==> src/rtl/fxp_booth_mul_seq.sv <==
// Sequential signed fixed-point multiplier, radix-4 Booth, one partial product per clock.
// Define FXP_MUL_SAT_EN to clamp overflowing results and report them on out_ovf.
module fxp_booth_mul_seq #(
    parameter int WIDTH = 16,
    parameter int FRAC  = 8
) (
    input  logic             clk,
    input  logic             rst_n,
    input  logic             in_valid,
    output logic             in_ready,
    input  logic [WIDTH-1:0] in_a,
    input  logic [WIDTH-1:0] in_b,
    output logic             out_valid,
    input  logic             out_ready,
    output logic [WIDTH-1:0] out_result,
    output logic             out_ovf
);
    localparam int AW  = 2 * WIDTH + 2;
    localparam int NPP = WIDTH / 2;
    localparam int CW  = $clog2(NPP + 1);

    localparam logic signed [AW-1:0] RND =
        {{(AW-1){1'b0}}, 1'b1} << (FRAC - 1);
`ifdef FXP_MUL_SAT_EN
    localparam logic signed [AW-1:0] MAXV =
        {{(AW-WIDTH+1){1'b0}}, {(WIDTH-1){1'b1}}};
    localparam logic signed [AW-1:0] MINV =
        {{(AW-WIDTH+1){1'b1}}, {(WIDTH-1){1'b0}}};
`endif

    typedef enum logic [1:0] {IDLE, BUSY, DONE} state_t;

    state_t                 state;
    logic [WIDTH-1:0]       a_q;
    logic [WIDTH:0]         b_q;
    logic signed [AW-1:0]   acc;
    logic [CW-1:0]          cnt;

    logic signed [AW-1:0]   a_ext;
    logic signed [AW-1:0]   pp;
    logic signed [AW-1:0]   pp_sh;
    logic signed [AW-1:0]   rsum;
    logic signed [AW-1:0]   rq;
    logic [WIDTH-1:0]       res_c;
    logic                   ovf_c;

    // Booth digit from the low three bits of the shifting multiplier window
    always_comb begin
        a_ext = {{(AW-WIDTH){a_q[WIDTH-1]}}, a_q};
        pp    = '0;
        case (b_q[2:0])
            3'b001, 3'b010: pp = a_ext;
            3'b011:         pp = a_ext <<< 1;
            3'b100:         pp = -(a_ext <<< 1);
            3'b101, 3'b110: pp = -a_ext;
            default:        pp = '0;
        endcase
        pp_sh = pp <<< {cnt, 1'b0};
    end

    // Round half toward +inf, rescale, then wrap or clamp
    always_comb begin
        rsum = acc + RND;
        rq   = rsum >>> FRAC;
`ifdef FXP_MUL_SAT_EN
        ovf_c = (rq > MAXV) || (rq < MINV);
        if (rq > MAXV)
            res_c = {1'b0, {(WIDTH-1){1'b1}}};
        else if (rq < MINV)
            res_c = {1'b1, {(WIDTH-1){1'b0}}};
        else
            res_c = rq[WIDTH-1:0];
`else
        ovf_c = 1'b0;
        res_c = rq[WIDTH-1:0];
`endif
    end

    // Control FSM with registered handshake and result outputs
    always_ff @(posedge clk or negedge rst_n) begin
        if (!rst_n) begin
            state      <= IDLE;
            in_ready   <= 1'b1;
            out_valid  <= 1'b0;
            out_result <= '0;
            out_ovf    <= 1'b0;
            a_q        <= '0;
            b_q        <= '0;
            acc        <= '0;
            cnt        <= '0;
        end else begin
            case (state)
                IDLE: begin
                    if (in_valid && in_ready) begin
                        a_q      <= in_a;
                        b_q      <= {in_b, 1'b0};
                        acc      <= '0;
                        cnt      <= '0;
                        in_ready <= 1'b0;
                        state    <= BUSY;
                    end
                end
                BUSY: begin
                    if (cnt == CW'(NPP)) begin
                        out_result <= res_c;
                        out_ovf    <= ovf_c;
                        out_valid  <= 1'b1;
                        state      <= DONE;
                    end else begin
                        acc <= acc + pp_sh;
                        b_q <= b_q >> 2;
                        cnt <= cnt + CW'(1);
                    end
                end
                DONE: begin
                    if (out_ready) begin
                        out_valid <= 1'b0;
                        in_ready  <= 1'b1;
                        state     <= IDLE;
                    end
                end
                default: state <= IDLE;
            endcase
        end
    end
endmodule
==> config.mk <==
export PLATFORM = asap7
export DESIGN_NAME = fxp_booth_mul_seq
export DESIGN_NICKNAME = d
export VERILOG_FILES = /design/src/rtl/fxp_booth_mul_seq.sv
export SDC_FILE = /design/constraint.sdc
export NUM_CORES = 1
export LEC_CHECK = 0
export ABC_CLOCK_PERIOD_IN_PS = 680
export BUFFER_PORTS_ARGS = -buffer_cell BUFx2_ASAP7_75t_R
export CORE_MARGIN = 1.5
export CORE_UTILIZATION = 45
export CORNER = BC
export DETAILED_ROUTE_END_ITERATION = 8
export PLACE_DENSITY = 0.71
export SYNTH_ARGS = -nofsm -noshare
export SYNTH_HDL_FRONTEND = slang
export SYNTH_SLANG_ARGS = --single-unit
==> constraint.sdc <==
# times in ps, capacitances in fF
create_clock -name clk -period 680 [get_ports clk]
set_input_delay 102 -clock clk [delete_from_list [all_inputs] [get_ports clk]]
set_output_delay 102 -clock clk [all_outputs]
set_load 10 [all_outputs]
=== Word level (Yosys, flattened, before mapping) ===
Index checks and enable logic that the tools add are counted.
Widths: inputs -> output; s select.

* Flip-flop bits (word level): 91
* Input bits: 36
* Output and inout bits: 19
* Word-level logic and storage cells: 60

* Add/sub/neg operators: 5
* Equality and inequality tests: 13
* Shift operators: 1
* Muxes and demuxes: 20
* Reduce and logical (&&, ||, !) cells: 13

{| class="wikitable"
|+ Operator list
! cell !! number
|-
| $pmux 34 s4 || 1
|-
| $mux 34 || 2
|-
| $pmux 34 s2 || 1
|-
| $add 34x34->34 || 1
|-
| $mux 17 || 2
|-
| $neg 16->34 || 1
|-
| $neg 17->34 || 1
|-
| $pmux 17 s2 || 1
|-
| $sshl 34x5->34 || 1
|-
| $add 24x9->24 const B || 1
|-
| $reduce_and 3->1 || 4
|-
| $eq 3x3->1 const B || 3
|-
| $mux 4 || 2
|-
| $ne 2x2->1 const B || 4
|-
| $pmux 4 s2 || 1
|-
| $eq 3x2->1 const B || 2
|-
| $mux 2 || 3
|-
| $pmux 2 s3 || 1
|-
| $reduce_bool 2->1 || 3
|-
| $add 4x1->4 const B || 1
|-
| $eq 4x4->1 const B || 1
|-
| $mux 1 || 4
|-
| $pmux 1 s2 || 2
|-
| $reduce_and 2->1 || 2
|-
| 6 further kinds || 7
|}

=== Depth between registers and ports, before layout ===
Gate-level depths: netlist of run 1.

* Depth in word-level cells: 7
* Mapped depth: 17
* Mapped depth without buffers: 15

=== Least setup slack after synthesis of run 1 ===
OpenSTA, ideal clock, no wires.

* Kind: register -> register
* Start: register b_q[0]
* End: register acc[20]
* Library setup time: 14.8 ps
* Data arrival time: 407.4 ps
* Data required time: 665.2 ps
* Path slack: 257.8 ps
* Cell stages (with the launch flop): 17
* Clock period less this slack: 422.2 ps
* Cells stage by stage: DFFASRHQNx1 BUFx3 XNOR2x2 OR3x1 AND4x1 OR2x2 INVx1 FAx1 AO21x1 AO222x2 AO22x1 OR4x1 AO21x1 AO21x1 AO221x1 XOR2x2 AO22x1

* Word-level cells in the longest chain between the ends: 7

{| class="wikitable"
|+ RTL lines
! what !! line !! text
|-
| start, declared || 35 || <nowiki>logic [WIDTH:0] b_q;</nowiki>
|-
| start signal, assigned || 96 || <nowiki>b_q <= {in_b, 1'b0};</nowiki>
|-
| start signal, assigned || 111 || <nowiki>b_q <= b_q >> 2;</nowiki>
|-
| $eq 3x3->1, or another cell as far along || 51 || <nowiki>case (b_q[2:0])</nowiki>
|-
| $reduce_or 2->1 || 51 ||
|-
| $pmux 34 s4 * || 51 ||
|-
| $sshl 34x5->34 * || 58 || <nowiki>pp_sh = pp <<< {cnt, 1'b0};</nowiki>
|-
| $add 34x34->34 * || 110 || <nowiki>acc <= acc + pp_sh;</nowiki>
|-
| $mux 34 * || 104 || <nowiki>if (cnt == CW'(NPP)) begin</nowiki>
|-
| $pmux 34 s2 * || 92 || <nowiki>case (state)</nowiki>
|-
| end signal, assigned || 110 ||
|-
| end, declared || 36 || <nowiki>logic signed [AW-1:0] acc;</nowiki>
|}

Every way passes the cells marked *; elsewhere a longest branch is shown, timed or not. The select of a mux whose other input is x is not followed.
A chain may end at the register's enable or synchronous reset.

=== Final worst setup path of run 1 ===
* Start: register a_q[0]
* End: register acc[23]

* Word-level cells in the longest chain between the ends: 6

{| class="wikitable"
|+ RTL lines
! what !! line !! text
|-
| start, declared || 34 || <nowiki>logic [WIDTH-1:0] a_q;</nowiki>
|-
| start signal, assigned || 95 || <nowiki>a_q <= in_a;</nowiki>
|-
| $neg 17->34 / $neg 16->34 (equally long branches) || 54, 55 ||
|-
| $pmux 34 s4 * || 51 ||
|-
| $sshl 34x5->34 * || 58 ||
|-
| $add 34x34->34 * || 110 ||
|-
| $mux 34 * || 104 ||
|-
| $pmux 34 s2 * || 92 ||
|}

Marked as above.

==> results.md, run 1 <==
- IO Count: 55
- Post-synth ARST share: 100%
- Fmax: 1950 MHz
- Min-Delay Path Depth: 1
- Largest net degree at the start of global routing: 51
- Synthesized area: 132 µm²
- Commonest non-fill, non-tap cells in the layout: DFFASRHQNx1, TIEHIx1, AO21x1
- Final worst path period share: 75.3%
- Count of max-cap constraint violations: 0
- Rows: 62
- Ant diodes: 0
- Clock skew: 4.86 ps
- Status: completed
- FF/Latch Area: 30.7 µm²
- Number of buffers created by CTS: 9
- Initial core utilization: 46.1%
- Worst-path fanout max: 21
- Number of gates resized after cts: 0
- Fillers: 1461
- TritonCTS clock tree: built
- Max incr delay on CP: 97 ps
- Non-Filler Instances: 1220
- DR iter-0 viols: 269
- DR vias: 9818
- WS Path Type: reg2reg
- Core ar.: 286 µm²
- Actual slew at the worst max-slew pin: 214 ps
- Worst hold margin: 38.8 ps
- Critical-path cell list: AND5x2 > AND4x1 > OA31x2 > OAI21x1 > AO32x1 > OA211x2 > OA21x2 > OR4x1 > OR4x1 > OR4x1 > AND5x1 > OR3x1 > AO21x2
- Post-route minimum period: 512 ps
- Share of cells above drive strength 1: 33.9%
- Port buffer count: 53
- Via/cell ratio: 8.05
- Worst-case reg-to-reg path depth: 13
- Depth of the CTS H-tree: 3
- First-pass GRT wire length: 4.32 mm
- Post-CTS Hold Buffers: 0
- Unrepaired setup endpoints after global routing: false
- GR Overflow Total: 0
- Total clock sinks: 81
- Placed Area: 138 µm²
- Root buffer cell: BUFx4
- Slowest-stage cell, CP: DFFASRHQNx1
- Detail Placement HPWL: 2.10 mm
- WL/cell: 2.24 µm
- Clock Latency Late Sink: 51 ps
- Count of state elements after synthesis: 81
- Die Y: 20.1 µm
- Longest Clk Path Bufs: 2
- Sequential fraction of the synthesis area: 23.3%
- Die Width: 20.1 µm
- Cells after Synth: 1012
- Required time worst endpoint: 727 ps
- Die area: 404 µm²
- Syn-to-layout area delta: 5.86%
- Yosys cell types: 46
- Fin area: 139 µm²
- Placed cells: 1204
- Setup_tns: 0 ps
- Synth warn: 1
- Multi-input logic area: 92.0 µm²
- Crit path capture type: flip-flop
- Slew Limit Fails: 0
- Avg Cell Area, Syn: 0.130 µm²
- Placer Congestion: 0.605
- Crit path DAT: 559 ps
- Setup bufs post-CTS: 0
- Global Route Usage Sum: 7.98%
- Routed Antenna Nets: 0
- Remaining DRCs: 0
- Final Setup Violations: 0
- Relative slew slack: 33.3%
- Nets: 1128
- Routed wire length: 2.73 mm
- HP Class: reg2reg
- Most frequent CP cell: OR4x1
- Final hold vios: 0
- Synth Flop Type: DFFASRHQNx1
- Worst-path clk slew: 22 ps
- Drt first pass iters: 4
- Critical path startpoint category: flip-flop
- Number of global-route vias before repair: 8380
cell type report:
| type | count | area share [%] |
|---|---|---|
| well taps | 124 | 2.59 |
| repair buffers | 62 | 3.34 |
| clock inverters | 5 | 0.314 |
| multi-input cells | 785 | 66.0 |
| inverters | 70 | 2.20 |
| flip-flops and latches | 81 | 22.0 |
| clock buffers | 11 | 0.952 |
| tie cells | 82 | 2.57 |
Yosys cell counts, types with 5 or more instances:
| cell type | instances | area share (%) |
|---|---|---|
| OA33x2 | 7 | 0.77 |
| OR4x1 | 17 | 1.3 |
| AOI21x1 | 19 | 1.7 |
| OA211x2 | 22 | 1.9 |
| OR2x2 | 33 | 2.2 |
| AO221x1 | 14 | 1.5 |
| XOR2x2 | 14 | 1.7 |
| OAI21x1 | 37 | 3.3 |
| OR3x1 | 43 | 2.9 |
| BUFx2 | 61 | 3.4 |
| INVx1 | 70 | 2.3 |
| NAND3x1 | 10 | 1.2 |
| MAJx2 | 10 | 1.0 |
| NAND2x1 | 45 | 3.0 |
| AOI221x1 | 22 | 3.4 |
| AO22x1 | 12 | 1.2 |
| AND3x1 | 67 | 4.5 |
| AND5x1 | 7 | 0.62 |
| NOR3x1 | 10 | 1.2 |
| AND4x1 | 13 | 1.0 |
| NOR2x1 | 67 | 4.5 |
| OA31x2 | 17 | 2.8 |
| AO32x1 | 7 | 0.62 |
| DFFASRHQNx1 | 81 | 23 |
| AND2x2 | 64 | 4.3 |
| AO31x2 | 14 | 2.5 |
| AOI211x1 | 12 | 1.6 |
| OA21x2 | 45 | 3.5 |
| XNOR2x2 | 38 | 4.6 |
| AO211x2 | 18 | 3.2 |
| BUFx3 | 8 | 0.53 |
| OR5x1 | 5 | 0.44 |
| AO21x1 | 77 | 5.1 |
worst paths after layout:
| check | from | endpoint | slack (ps) |
|---|---|---|---|
| worst max-delay path | a_q[0] | acc[23] | 168 |
| worst min-delay path | out_result[3] | out_result[3] | 39 |
| worst max register to register | a_q[0] | acc[23] | 168 |
| worst min register to register | out_result[3] | out_result[3] | 39 |
| max in group asynchronous | rst_n | b_q[7] | 504 |
| min in group asynchronous | rst_n | out_result[0] | 80 |
per-stage QoR:
stage	utilization [%]	setup WS (ps)
after global placement	48.2	182
after CTS	48.8	173
final	48.8	168
after detailed placement	48.2	179
after global routing	48.8	156
after floorplan	-	258
cell families after synthesis:
group	after synthesis	share of synthesized area, %
AND/OR/NAND/NOR	383	27.5
adder cells (fa/ha/maj)	11	1.15
other	2	0.0664
XOR/XNOR	52	6.33
AO/OA/AOI/OAI	339	34.9
flip-flops	81	23.3
buffers and inverters	144	6.74
per-layer routing:
metal | wire, µm | up-vias | GRT usage, % | share of wire, %
M1 | - | 3769 | - | -
M2 | 1150 | 5465 | 20.7 | 42
M3 | 1290 | 554 | 15.3 | 47
M4 | 249 | 30 | 1.68 | 9.1
M5 | 36 | 0 | 1.08 | 1.3
M6 | 0 | 0 | 0 | 0
M7 | 0 | - | 0 | 0
registers in the layout, indices dropped and copies added, names as in the netlist:
name	flops
cnt	4
acc	24
in_ready	1
out_valid	1
b_q	17
state	2
a_q	16
out_result	16
critical path, delay by kind of cell (launching register included):
family | cells | cell delay [ps]
DFF | 1 | 97
and+or+nand+nor | 7 | 250
AOI/OAI and AO/OA | 6 | 149
Power of run 1 is left out: the tool's default activity adds up to more than one toggle a clock period on the data nets, which glitch-free logic cannot reach.
==> run 2: changes to the inputs <==
- ABC_CLOCK_PERIOD_IN_PS: 680 -> 417
- PLACE_DENSITY: 0.71 -> 0.73
- clock period: 680 -> 417 ps (I/O delays scaled with it)
==> run 2 against run 1 <==
Against the previous run: count of clock-buffer cells in the layout shrank 1; flip-flop and latch count is the same; worst hold slack lost 17 ps; cell area grew 9.1%; clock skew is essentially flat; global-route usage grew 0.48 points; critical path depth grew 1; critical path type unchanged; largest cell class unchanged; highest routed layer unchanged.
==> results.md, run 2 (synthesis results as in run 1) <==
- First-pass GRT wire length: 4.57 mm
- Placer Congestion: 0.585
- Die Y: 20.1 µm
- TritonCTS clock tree: built
- Status: completed
- Critical path startpoint category: flip-flop
- Setup slack, reg-to-reg: 4 ps
- HP Class: in2reg
- WS Path Type: reg2reg
- Unrepaired setup endpoints after global routing: true
- Crit path launch: a_q[0]
- Slew Limit Fails: 0
- Worst-case reg-to-reg path depth: 14
- M4 wire len: 281 µm
- Die area: 404 µm²
- M3 routed WL: 1.49 mm
- Crit path capture type: flip-flop
- Critical-path cell list: AND5x2 > BUFx3 > AO31x2 > AO33x2 > AO211x2 > OA31x2 > AO32x1 > OR5x1 > OR4x1 > AO21x1 > AO21x2 > AO221x1 > XOR2x2 > AO22x1
- Multi-input logic area: 92.9 µm²
- Routed wire length: 2.98 mm
- Required time worst endpoint: 453 ps
- Clock Latency Late Sink: 51 ps
- Port buffer count: 53
- Largest Register: acc
- Slowest-stage cell, CP: DFFASRHQNx1
- Worst hold margin: 21.9 ps
- Largest register FFs: 24
- Placed cells: 1290
- Non-Filler Instances: 1345
- Top Registers: acc (24), b_q (17)
- Share of cells above drive strength 1: 41.7%
- Longest Clk Path Bufs: 2
- Remaining DRCs: 0
- Depth of the CTS H-tree: 3
- Die Width: 20.1 µm
- FF/Latch Area: 30.7 µm²
- Relative slew slack: 44.6%
- Ant diodes: 0
- Syn-to-layout area delta: 15.5%
- Min-Delay Path Depth: 2
- WL/cell: 2.22 µm
- Length of routed wiring on M2: 1.16 mm
- Routed Antenna Nets: 0
- IO Count: 55
- Nets: 1254
- Layer with the highest usage: M2
- Post-route minimum period: 413 ps
- FF-to-FF End: acc[20]
- Commonest non-fill, non-tap cells in the layout: BUFx3, DFFASRHQNx1, TIEHIx1
- Post-CTS Hold Buffers: 0
- Fmax: 2420 MHz
- GR Util M4: 1.63%
- GR Util M3: 17.2%
- Actual slew at the worst max-slew pin: 177 ps
- Worst-path fanout max: 5
- Fillers: 1476
- Total clock sinks: 81
- Crit path DAT: 449 ps
- Number of global-route vias before repair: 9030
- Via/cell ratio: 7.84
- Critical hold path startpoint: in_b[14]
- Crit Reg-Reg Startpoint: a_q[0]
- Max incr delay on CP: 52 ps
- Count of max-cap constraint violations: 0
- Rows: 62
- Final Setup Violations: 0
- Final hold vios: 0
- CP Buf/Inv Count: 1
- Worst-path clk slew: 24 ps
- Final worst path period share: 99.1%
- Global Route Usage Sum: 8.46%
- Clock skew: 4.90 ps
- Largest net degree at the start of global routing: 48
- Detail Placement HPWL: 2.29 mm
- Drt first pass iters: 4
- GR Overflow Total: 0
- Initial core utilization: 46.1%
- Number of buffers created by CTS: 9
- Commonest non-fill, non-tap cell in the layout: BUFx3
- Root buffer cell: BUFx4
- Core ar.: 286 µm²
- M2 Use GR: 21.1%
- Critical path's top delay family: compound AO/OA/AOI/OAI gates
- DR iter-0 viols: 302
- WHS Endpoint: b_q[15]
- DR vias: 10600
[run 2: how the worst max path moves through the flow]
stage,to,cells after the start,slack (ps)
5_1_grt,acc[20],14,-4
4_1_cts,acc[20],14,0.3
2_1_floorplan,acc[20],16,1
3_3_place_gp,acc[20],14,4
3_5_place_dp,acc[20],14,-0.4
6_report,acc[20],14,4
[run 2: what timing repair did]
action,in CTS,in global routing
pin swaps,2,48
resized for setup,2,24
endpoints found under the setup margin,4,8
setup buffers,2,37
cloned,0,2
[run 2: final cells by class]
type                       instances  share of cell area (%)
clock inverter                     5                   0.259
tie                               82                    2.36
sequential                        81                    20.2
inverter                          70                    2.01
clock buffer                      10                   0.652
timing repair buffer             187                    11.0
tap                              124                    2.38
multi-input combinational        786                    61.1
[run 2: per-stage QoR]
stage,util (%),setup slack (ps),area [µm²],TNS (ps)
floorplan,-,1.25,135,0
global placement,51.1,3.91,146,0
detailed placement,51.1,-0.365,146,-0.365
CTS,51.6,0.279,147,0
global route,53.2,-4.33,152,-11.1
finish,53.2,3.80,152,0
[run 2: routing by layer]
layer  part of all wire [%]  vias up
M7                        0        -
M6                        0        0
M5                      1.4        0
M4                      9.4       47
M3                       50      623
M2                       39     5857
M1                        -     4023
Power of run 2 is left out for the same reason.
==> run 3: changes to the inputs <==
- CORE_UTILIZATION: 45 -> 36
- PLACE_DENSITY: 0.73 -> 0.63
==> run 3 against run 2 <==
Against the previous run: routed wire length up 3.3%; flip-flop and latch count unchanged; sequential share of layout area about the same; count of clock-buffer cells in the layout unchanged; cell area about the same; first-iteration DRC count down 38%; critical endpoint unchanged; highest routed layer unchanged; cell count up 0.74%; critical path depth unchanged; non-clock buffer count down 6; clock skew down 0.98 ps; worst setup slack better by 1.1 ps; utilization down 11 points.
==> results.md, run 3 (synthesis results as in run 1) <==
- Status: completed
- Top Registers: acc (24), b_q (17)
- TritonCTS clock tree: built
- FF/Latch Area: 30.7 µm²
- Worst slack at placement: -1.46 ps
- Clock Latency Late Sink: 51 ps
- Critical path startpoint category: flip-flop
- DR vias: 10300
- WS Path Type: reg2reg
- Fillers: 1840
- Fmax: 2430 MHz
- Worst-path clk slew: 20 ps
- GR Overflow Total: 0
- DR iter-0 viols: 186
- Critical path's top delay family: compound AO/OA/AOI/OAI gates
- Max incr delay on CP: 62 ps
- Relative slew slack: 41.2%
- IO Count: 55
- Placer Congestion: 0.572
- Routed Antenna Nets: 0
- Routed wire length: 3.08 mm
- Ant diodes: 0
- Die Width: 22.1 µm
- Largest net degree at the start of global routing: 44
- Final Setup Violations: 0
- Commonest non-fill, non-tap cells in the layout: BUFx3, DFFASRHQNx1, TIEHIx1
- Slowest-stage cell, CP: DFFASRHQNx1
- Slew Limit Fails: 0
- Remaining DRCs: 0
- Final worst path period share: 98.8%
- HP Class: in2reg
- Root buffer cell: BUFx4
- Initial core utilization: 36.6%
- Final hold vios: 0
- Count of max-cap constraint violations: 0
- Unrepaired setup endpoints after global routing: true
- Actual slew at the worst max-slew pin: 188 ps
- Port buffer count: 53
- Number of buffers created by CTS: 9
- Critical hold path startpoint: in_a[2]
- Critical-path cell list: BUFx3 > BUFx3 > AO211x2 > AO33x2 > AO211x2 > OA31x2 > AO32x1 > OR5x1 > OR4x1 > AO21x2 > AO21x2 > AO221x1 > XOR2x2 > AO22x1
- Global Route Usage Sum: 7.49%
- First-pass GRT wire length: 4.76 mm
- Post-route minimum period: 412 ps
- Depth of the CTS H-tree: 3
- Crit path capture type: flip-flop
- Via/cell ratio: 7.60
- Post-CTS Hold Buffers: 0
- Setup_tns: 0 ps
- Die Y: 22.1 µm
- Detail Placement HPWL: 2.42 mm
- Largest register FFs: 24
- Commonest non-fill, non-tap cell in the layout: BUFx3
- Worst-path fanout max: 12
- Longest Clk Path Bufs: 2
- Crit path DAT: 448 ps
- Nets: 1248
- Core ar.: 360 µm²
- Multi-input logic area: 92.9 µm²
- Crit path launch: b_q[0]
- CP Buf/Inv Count: 2
- Syn-to-layout area delta: 15.4%
- Clock skew: 3.93 ps
- WL/cell: 2.27 µm
- Largest Register: acc
- Number of global-route vias before repair: 9097
- Setup WS post-layout: 4.88 ps
- Share of cells above drive strength 1: 41.5%
- Drt first pass iters: 4
- Die area: 490 µm²
- Total clock sinks: 81
- Required time worst endpoint: 453 ps
- Rows: 70
- Crit Reg-Reg Startpoint: b_q[0]
run 3: changes by cell type in the layout (fill, tap and decap cells not counted), moves of 2 or more:
cell,delta
AND3x2,-2
AO22x1,-2
INVx2,+2
AO22x2,+2
INVx1,-2
BUFx3,-4
AND3x1,+2
run 3: worst paths after layout:
kind / to / slack, ps / cells after the start
max in group asynchronous: b_q[10] / 298 / 2
max: acc[20] / 5 / 14
max reg2reg: acc[20] / 5 / 14
min in group asynchronous: out_result[1] / 33 / 1
min reg2reg: out_result[3] / 38 / 1
min: a_q[2] / 22 / 2
run 3: stage by stage:
| step | utilization (%) | instance area [µm²] | instances | hold slack [ps] |
|---|---|---|---|---|
| after floorplan | - | 135 | 1092 | 36.8 |
| after global placement | 40.7 | 147 | 1310 | 38.3 |
| after detailed placement | 40.7 | 147 | 1310 | 38.4 |
| after CTS | 41.4 | 149 | 1333 | 19.7 |
| after global routing | 42.2 | 152 | 1355 | 17.7 |
| final | 42.2 | 152 | 1355 | 22.0 |
run 3: layout make-up:
cell class              count  share of cell area, %
multi-input cells         786                   61.1
tie cells                  82                   2.36
inverters                  70                   2.03
clock inverters             5                  0.259
repair buffers            181                   10.7
well taps                 140                   2.69
clock buffers              10                  0.652
flip-flops and latches     81                   20.2
run 3: metal layers:
| metal | share of wire [%] | up-vias | GRT usage, % | wire length [µm] |
|---|---|---|---|---|
| M2 | 43 | 5805 | 18.8 | 1310 |
| M7 | 0 | - | 0 | 0 |
| M1 | - | 4012 | - | - |
| M3 | 49 | 458 | 15.0 | 1520 |
| M6 | 0 | 0 | 0 | 0 |
| M5 | 1.1 | 0 | 0.916 | 34 |
| M4 | 6.8 | 29 | 1.55 | 209 |
run 3: what timing repair did:
item                       4_1_cts  5_1_grt
resized for setup                6       16
gates cloned                     1        0
setup endpoints to repair        4        8
pin swaps                        5       28
setup buffers                    7       22
Power of run 3 is left out for the same reason.
